[config.mk]
export PLATFORM = asap7
export DESIGN_NAME = branch_predict_resolve_flat
export DESIGN_NICKNAME = d
export VERILOG_FILES = /design/src/rtl/branch_pkg.sv /design/src/rtl/branch_predict_resolve_if.sv /design/src/rtl/btb_table.sv /design/src/rtl/branch_predict_resolve.sv /design/src/flat_wrapper.sv
export SDC_FILE = /design/constraint.sdc
export NUM_CORES = 2
export LEC_CHECK = 0
export BUFFER_PORTS_ARGS = -buffer_cell BUFx2_ASAP7_75t_R
export CAP_MARGIN = 20
export CORE_ASPECT_RATIO = 1.4
export CORE_MARGIN = 1
export CORE_UTILIZATION = 54
export CORNER = WC
export DETAILED_ROUTE_END_ITERATION = 7
export GPL_TIMING_DRIVEN = 0
export PLACE_DENSITY = 0.75
export SYNTH_ARGS = -nofsm -noshare
export SYNTH_HDL_FRONTEND = slang
export SYNTH_SLANG_ARGS = --single-unit
export TNS_END_PERCENT = 5
[constraint.sdc]
# times in ps, capacitances in fF
create_clock -name clk -period 2300 [get_ports clk]
set_input_delay 575 -clock clk [delete_from_list [all_inputs] [get_ports clk]]
set_output_delay 575 -clock clk [all_outputs]
set_load 2 [all_outputs]
[src/rtl/branch_pkg.sv]
// Shared types and helpers for the branch target buffer and its resolve logic.
package branch_pkg;

  typedef enum logic [1:0] {
    BrBeq  = 2'd0,
    BrBne  = 2'd1,
    BrBltz = 2'd2,
    BrBgez = 2'd3
  } br_type_e;

  localparam logic [1:0] CTR_INIT  = 2'd1;
  localparam logic [1:0] CTR_ALLOC = 2'd2;

  // Width-independent part of an entry; tag and target widths are module
  // parameters, so the table keeps them in parallel arrays.
  typedef struct packed {
    logic       valid;
    logic [1:0] ctr;
  } btb_entry_t;

  function automatic logic [1:0] ctr_inc(input logic [1:0] ctr);
    return (ctr == 2'd3) ? ctr : ctr + 2'd1;
  endfunction

  function automatic logic [1:0] ctr_dec(input logic [1:0] ctr);
    return (ctr == 2'd0) ? ctr : ctr - 2'd1;
  endfunction

endpackage

[src/rtl/branch_predict_resolve_if.sv]
// Fetch-side prediction and ID-side resolve signals of the branch predictor.
interface branch_predict_resolve_if #(
  parameter int unsigned ADDR_W = 32,
  parameter int unsigned CNT_W  = 16
) ();

  logic [ADDR_W-1:0] if_pc;
  logic              pred_taken;
  logic [ADDR_W-1:0] pred_target;

  logic              id_valid;
  logic              id_stall;
  logic              id_is_branch;
  logic [1:0]        id_br_type;
  logic              id_zero;
  logic              id_one;
  logic              id_comp_out;
  logic [ADDR_W-1:0] id_pc;
  logic [ADDR_W-1:0] id_target;
  logic              id_pred_taken;
  logic [ADDR_W-1:0] id_pred_target;

  logic              redirect;
  logic [ADDR_W-1:0] redirect_pc;
  logic [CNT_W-1:0]  br_count;
  logic [CNT_W-1:0]  mispred_count;

  modport master (
    output if_pc, id_valid, id_stall, id_is_branch, id_br_type, id_zero, id_one,
           id_comp_out, id_pc, id_target, id_pred_taken, id_pred_target,
    input  pred_taken, pred_target, redirect, redirect_pc, br_count, mispred_count
  );

  modport slave (
    input  if_pc, id_valid, id_stall, id_is_branch, id_br_type, id_zero, id_one,
           id_comp_out, id_pc, id_target, id_pred_taken, id_pred_target,
    output pred_taken, pred_target, redirect, redirect_pc, br_count, mispred_count
  );

endinterface

[src/rtl/btb_table.sv]
// Direct-mapped BTB storage: one asynchronous lookup port and one synchronous
// read-modify-write training port.
module btb_table
  import branch_pkg::*;
#(
  parameter int unsigned IDX_BITS = 4,
  parameter int unsigned TAG_W    = 26,
  parameter int unsigned ADDR_W   = 32
) (
  input  logic                clk,
  input  logic                rst,
  input  logic [IDX_BITS-1:0] rd_idx,
  output logic                rd_valid,
  output logic [1:0]          rd_ctr,
  output logic [TAG_W-1:0]    rd_tag,
  output logic [ADDR_W-1:0]   rd_target,
  input  logic                wr_en,
  input  logic [IDX_BITS-1:0] wr_idx,
  input  logic [TAG_W-1:0]    wr_tag,
  input  logic                wr_taken,
  input  logic [ADDR_W-1:0]   wr_target
);

  localparam int Entries = 1 << IDX_BITS;

  btb_entry_t        ctl_q    [Entries];
  logic [TAG_W-1:0]  tag_q    [Entries];
  logic [ADDR_W-1:0] target_q [Entries];

  btb_entry_t wr_old;
  logic       wr_hit;

  always_comb begin
    rd_valid  = ctl_q[rd_idx].valid;
    rd_ctr    = ctl_q[rd_idx].ctr;
    rd_tag    = tag_q[rd_idx];
    rd_target = target_q[rd_idx];
    wr_old    = ctl_q[wr_idx];
    wr_hit    = wr_old.valid && (tag_q[wr_idx] == wr_tag);
  end

  always_ff @(posedge clk) begin
    if (rst) begin
      for (int i = 0; i < Entries; i++) begin
        ctl_q[i]    <= '{valid: 1'b0, ctr: CTR_INIT};
        tag_q[i]    <= '0;
        target_q[i] <= '0;
      end
    end else if (wr_en) begin
      if (wr_hit) begin
        ctl_q[wr_idx].ctr <= wr_taken ? ctr_inc(wr_old.ctr) : ctr_dec(wr_old.ctr);
        if (wr_taken) target_q[wr_idx] <= wr_target;
      end else if (wr_taken) begin
        // Miss on a taken branch evicts whatever lived at this index.
        ctl_q[wr_idx]    <= '{valid: 1'b1, ctr: CTR_ALLOC};
        tag_q[wr_idx]    <= wr_tag;
        target_q[wr_idx] <= wr_target;
      end
    end
  end

endmodule

[src/rtl/branch_predict_resolve.sv]
// BTB-based next-PC prediction in IF, branch resolution and redirect in ID,
// one-cycle-delayed table training and saturating statistics.
module branch_predict_resolve
  import branch_pkg::*;
#(
  parameter int unsigned IDX_BITS = 4,
  parameter int unsigned ADDR_W   = 32,
  parameter int unsigned CNT_W    = 16
) (
  input logic                     clk,
  input logic                     rst,
  branch_predict_resolve_if.slave bus
);

  localparam int unsigned TAG_W = ADDR_W - IDX_BITS - 2;

  logic                rd_valid;
  logic [1:0]          rd_ctr;
  logic [TAG_W-1:0]    rd_tag;
  logic [ADDR_W-1:0]   rd_target;
  logic                hit;

  logic                actual_taken;
  logic                mispredict;
  logic                resolve;

  logic                upd_valid_q;
  logic [IDX_BITS-1:0] upd_idx_q;
  logic [TAG_W-1:0]    upd_tag_q;
  logic                upd_taken_q;
  logic [ADDR_W-1:0]   upd_target_q;

  logic [CNT_W-1:0]    br_count_q;
  logic [CNT_W-1:0]    mispred_count_q;

  btb_table #(
    .IDX_BITS (IDX_BITS),
    .TAG_W    (TAG_W),
    .ADDR_W   (ADDR_W)
  ) u_btb_table (
    .clk       (clk),
    .rst       (rst),
    .rd_idx    (bus.if_pc[IDX_BITS+1:2]),
    .rd_valid  (rd_valid),
    .rd_ctr    (rd_ctr),
    .rd_tag    (rd_tag),
    .rd_target (rd_target),
    .wr_en     (upd_valid_q),
    .wr_idx    (upd_idx_q),
    .wr_tag    (upd_tag_q),
    .wr_taken  (upd_taken_q),
    .wr_target (upd_target_q)
  );

  always_comb begin
    hit             = rd_valid && (rd_tag == bus.if_pc[ADDR_W-1:IDX_BITS+2]);
    bus.pred_taken  = hit && rd_ctr[1];
    bus.pred_target = bus.pred_taken ? rd_target : bus.if_pc + ADDR_W'(4);
  end

  always_comb begin
    unique case (br_type_e'(bus.id_br_type))
      BrBeq:   actual_taken = bus.id_zero;
      BrBne:   actual_taken = bus.id_one;
      default: actual_taken = bus.id_comp_out;
    endcase
    resolve    = bus.id_valid && bus.id_is_branch && !bus.id_stall;
    mispredict = (actual_taken != bus.id_pred_taken) ||
                 (actual_taken && (bus.id_target != bus.id_pred_target));
    bus.redirect    = resolve && mispredict;
    bus.redirect_pc = actual_taken ? bus.id_target : bus.id_pc + ADDR_W'(4);
  end

  always_ff @(posedge clk) begin
    if (rst) begin
      upd_valid_q     <= 1'b0;
      upd_idx_q       <= '0;
      upd_tag_q       <= '0;
      upd_taken_q     <= 1'b0;
      upd_target_q    <= '0;
      br_count_q      <= '0;
      mispred_count_q <= '0;
    end else begin
      upd_valid_q <= resolve;
      if (resolve) begin
        upd_idx_q    <= bus.id_pc[IDX_BITS+1:2];
        upd_tag_q    <= bus.id_pc[ADDR_W-1:IDX_BITS+2];
        upd_taken_q  <= actual_taken;
        upd_target_q <= bus.id_target;
      end
      if (resolve && (br_count_q != {CNT_W{1'b1}})) begin
        br_count_q <= br_count_q + CNT_W'(1);
      end
      if (bus.redirect && (mispred_count_q != {CNT_W{1'b1}})) begin
        mispred_count_q <= mispred_count_q + CNT_W'(1);
      end
    end
  end

  assign bus.br_count      = br_count_q;
  assign bus.mispred_count = mispred_count_q;

endmodule

[src/flat_wrapper.sv]
// flat-port wrapper written by rule: the top's interface ports become plain ports
module branch_predict_resolve_flat import branch_pkg::*;
#(
  parameter int unsigned IDX_BITS = 4,
  parameter int unsigned ADDR_W   = 32,
  parameter int unsigned CNT_W    = 16
)
  (clk, rst, bus_if_pc, bus_id_valid, bus_id_stall, bus_id_is_branch, bus_id_br_type, bus_id_zero, bus_id_one, bus_id_comp_out, bus_id_pc, bus_id_target, bus_id_pred_taken, bus_id_pred_target, bus_pred_taken, bus_pred_target, bus_redirect, bus_redirect_pc, bus_br_count, bus_mispred_count);
  branch_predict_resolve_if #(.ADDR_W(ADDR_W), .CNT_W(CNT_W)) bus_i ();
  input logic clk;
  input logic rst;
  input wire logic [$bits(bus_i.if_pc)-1:0] bus_if_pc;
  input wire logic [$bits(bus_i.id_valid)-1:0] bus_id_valid;
  input wire logic [$bits(bus_i.id_stall)-1:0] bus_id_stall;
  input wire logic [$bits(bus_i.id_is_branch)-1:0] bus_id_is_branch;
  input wire logic [$bits(bus_i.id_br_type)-1:0] bus_id_br_type;
  input wire logic [$bits(bus_i.id_zero)-1:0] bus_id_zero;
  input wire logic [$bits(bus_i.id_one)-1:0] bus_id_one;
  input wire logic [$bits(bus_i.id_comp_out)-1:0] bus_id_comp_out;
  input wire logic [$bits(bus_i.id_pc)-1:0] bus_id_pc;
  input wire logic [$bits(bus_i.id_target)-1:0] bus_id_target;
  input wire logic [$bits(bus_i.id_pred_taken)-1:0] bus_id_pred_taken;
  input wire logic [$bits(bus_i.id_pred_target)-1:0] bus_id_pred_target;
  output wire logic [$bits(bus_i.pred_taken)-1:0] bus_pred_taken;
  output wire logic [$bits(bus_i.pred_target)-1:0] bus_pred_target;
  output wire logic [$bits(bus_i.redirect)-1:0] bus_redirect;
  output wire logic [$bits(bus_i.redirect_pc)-1:0] bus_redirect_pc;
  output wire logic [$bits(bus_i.br_count)-1:0] bus_br_count;
  output wire logic [$bits(bus_i.mispred_count)-1:0] bus_mispred_count;
  assign bus_i.if_pc = bus_if_pc;
  assign bus_i.id_valid = bus_id_valid;
  assign bus_i.id_stall = bus_id_stall;
  assign bus_i.id_is_branch = bus_id_is_branch;
  assign bus_i.id_br_type = bus_id_br_type;
  assign bus_i.id_zero = bus_id_zero;
  assign bus_i.id_one = bus_id_one;
  assign bus_i.id_comp_out = bus_id_comp_out;
  assign bus_i.id_pc = bus_id_pc;
  assign bus_i.id_target = bus_id_target;
  assign bus_i.id_pred_taken = bus_id_pred_taken;
  assign bus_i.id_pred_target = bus_id_pred_target;
  assign bus_pred_taken = bus_i.pred_taken;
  assign bus_pred_target = bus_i.pred_target;
  assign bus_redirect = bus_i.redirect;
  assign bus_redirect_pc = bus_i.redirect_pc;
  assign bus_br_count = bus_i.br_count;
  assign bus_mispred_count = bus_i.mispred_count;
  branch_predict_resolve #(.IDX_BITS(IDX_BITS), .ADDR_W(ADDR_W), .CNT_W(CNT_W)) u_core (.clk(clk), .rst(rst), .bus(bus_i));
endmodule
==> results.json <==
{
  "fp-row-count": 177,
  "cts_hold_buf": 0,
  "layout-drive-gt1-share_pct": 31.0,
  "cts_tree": "built",
  "multi_input_area_um2": 495,
  "grt_pass1_vias": 65110,
  "ys_top_cells_by_area": "DFFHQNx1 35%, OAI21x1 13%, OR3x1 11%",
  "total_power_mw": 1.01,
  "hold_path.class": "reg2reg",
  "io_buffer_count": 232,
  "hold_end": "u_core.u_btb_table.ctl_q[11][2]",
  "grt_pass1_wl_um": 45200,
  "worstSetupStartpointType": "primary input",
  "yosysWarningCount": 1,
  "clock_sinks": 1076,
  "syn_area_um2": 893,
  "ioPinCount": 237,
  "tns_ps": 0,
  "grt.total_usage_pct": 21.6,
  "start_util_pct": 54.5,
  "fill_cells": 8653,
  "synth_largest_area_cell": "DFFHQNx1",
  "dp.cells": 7851,
  "m3_usage_pct": 44.5,
  "synth.most_common_cell": "OR3x1",
  "drtPass1Iterations": 6,
  "dr.first_iter.drc_count": 2135,
  "ys_ff_latch": 1076,
  "reg2reg_setup_slack_ps": 1248,
  "status": "completed",
  "numCtsBuffers": 57,
  "area_growth_pct": 7.06,
  "endpoint_kind": "output port",
  "reg2regPathDepth": 14,
  "postSynthCellCount": 7176,
  "top_usage_layer": "M3",
  "core_area_um2": 1640,
  "dr_total_vias": 75908,
  "clk_pin_slew_ps": 24,
  "fin_area_um2": 956,
  "antenna_cells": 0,
  "async_flop_share_pct": 0,
  "worst-slew-pin-transition_ps": 178,
  "timing.hold.ws_ps": 85.8,
  "cp_max_fo": 10,
  "max_stage_delay_ps": 107,
  "synth_common_cells": "1140 x OR3x1, 1076 x DFFHQNx1, 997 x OAI21x1, 696 x BUFx2, 563 x NAND2x1",
  "ant_nets": 0,
  "vias_per_cell": 9.54,
  "hold_violations": 0,
  "globalRoutem2Util_pct": 37.4,
  "drt-m2-wl_um": 8540,
  "postCtsSetupBuffers": 0,
  "ys_types": 46,
  "die_w_um": 36.4,
  "synth-xor-area-share_pct": 1.66,
  "r2r-end": "u_core.u_btb_table.tag_q[2][18]",
  "rsz0062_at_grt": "false",
  "grt_max_degree": 27,
  "whs_path_depth": 1,
  "setup_viol": 0,
  "synth_compound_area_share_pct": 29.2,
  "place_congestion": 0.775,
  "chipHeight_um": 50.1,
  "min_period_over_period_pct": 92.9,
  "wl_per_cell_um": 4.29,
  "grtUsagem4_pct": 7.99,
  "max_freq_ghz": 0.468,
  "finClkSkew_ps": 18.4,
  "synth_simple_gate_area_share_pct": 24.6,
  "p_leak_nw": 12900,
  "m3_length_um": 16300,
  "syn-num-nets": 7315,
  "htree_num_levels": 2,
  "cts-resized-gates": 0,
  "peakVddDrop_mv": 0.805,
  "cts_buffer_depth": 3,
  "regArea_um2": 314,
  "place_hpwl_um": 26500,
  "drc": 0,
  "crit_type": "in2out",
  "synth_comb_area_leader": "compound AO/OA/AOI/OAI gates",
  "cp.required_ps": 1725,
  "cts_root_buffer": "BUFx16f",
  "die_area_um2": 1820,
  "cap_viol_max_count": 0,
  "cp.arrival_ps": 1561,
  "cp_slowest_cell": "BUFx2",
  "synthFlopType": "DFFHQNx1",
  "slew_headroom_pct": 44.5,
  "powerDensity_nw_per_um2": 1050,
  "insertion_delay_ps": 146,
  "crit_path_frequent_cell": "BUFx2",
  "fin_nets": 7606,
  "netlist.area_leader.share_pct": 35.1,
  "crit_path_cell_trace": "BUFx2, BUFx2, BUFx2, BUFx2, BUFx2, NAND2x1, AO32x1, OAI21x1, NAND2x1, AO32x1, OR4x1, OR4x1, BUFx2, BUFx3, NAND2x1, OA21x2, BUFx2",
  "wl_m4_um": 4960,
  "grt_overflow_total": 0,
  "avgSynthCellArea_um2": 0.124,
  "yosysSeqAreaShare_pct": 35.1,
  "final_cells": 7955,
  "report.final.slew_viol_count": 0,
  "synthAdderAreaFrac_pct": 0.0294,
  "hold_start": "u_core.u_btb_table.ctl_q[11][2]",
  "routed_wl_um": 34200,
  "place_area_um2": 923,
  "layout_min_cycle_time_ps": 2136,
  "worstSetupStartpoint": "bus_if_pc[2]"
}
==> placed cells by master (no fill, tap or decap), drive strengths merged, types with 57 or more instances in the layout <==
master  Yosys  layout
AND2      316     316
OA211     502     502
NAND2     579     579
OAI21     997     997
INV       516     533
AO21      381     381
BUF       785    1100
DFFHQN   1076    1076
OA21      109     109
AO22       57      57
AND3      125     125
OR2       104     104
OR3      1141    1141
==> area by class of cell <==
| type | count | share of cell area, % |
|---|---|---|
| multi-input cells | 4799 | 51.8 |
| well taps | 443 | 1.35 |
| inverters | 516 | 2.37 |
| repair buffers | 232 | 1.77 |
| clock buffers | 83 | 3.13 |
| clock inverters | 21 | 0.339 |
| flip-flops and latches | 1076 | 32.8 |
| plain buffers | 785 | 6.43 |
==> flip-flops by register name, indices dropped and copies added (netlist names), named ones only <==
signal                       count
u_core.upd_valid_q               1
u_core.u_btb_table.target_q    512
u_core.bus.mispred_count        16
u_core.upd_target_q             32
u_core.bus.br_count             16
u_core.upd_taken_q               1
u_core.upd_tag_q                26
u_core.upd_idx_q                 4
u_core.u_btb_table.tag_q       416
u_core.u_btb_table.ctl_q        48
==> logic make-up (layout without fill, tap and decap cells) <==
kind of cell,count (synthesis),after routing
compound gates,2256,2256
xor+xnor,92,92
fa+ha+maj,2,2
buf+inv,1301,1637
flops,1076,1076
simple gates,2449,2449
==> worst max path at each step <==
stage	to	slack (ps)	cells past startpoint
3_3_place_gp	bus_pred_target[14]	216	17
4_1_cts	bus_pred_target[14]	211	17
5_1_grt	bus_pred_target[14]	173	17
6_report	bus_pred_target[14]	164	17
3_5_place_dp	bus_pred_target[14]	215	17
2_1_floorplan	bus_pred_target[31]	488	12
==> routing by layer <==
layer / vias up / part of all wire [%]
M1: 25441 / -
M4: 1973 / 15
M6: 92 / 0.47
M2: 40483 / 25
M3: 7751 / 48
M5: 168 / 11
M7: - / 1.2
==> worst max-delay path: cells and delay by family <==
family                 cells  cell delay, ps
AND/OR/NAND/NOR            5             210
AO/OA/AOI/OAI              4             204
buffers and inverters      8             547
==> where the power goes <==
part | switching [mW] | leakage, nW | total [mW] | internal (mW)
logic | 0.0935 | 9470 | 0.162 | 0.0590
clock network | 0.165 | 711 | 0.401 | 0.235
registers | 0.00111 | 2710 | 0.443 | 0.439
==> metrics by stage <==
stage | utilization, % | setup slack (ps)
after CTS | 58.3 | 211
after detailed placement | 56.3 | 215
final | 58.3 | 164
after global placement | 56.3 | 216
after global routing | 58.3 | 173
after floorplan | - | 488
Power figures use the tool's default switching activity.
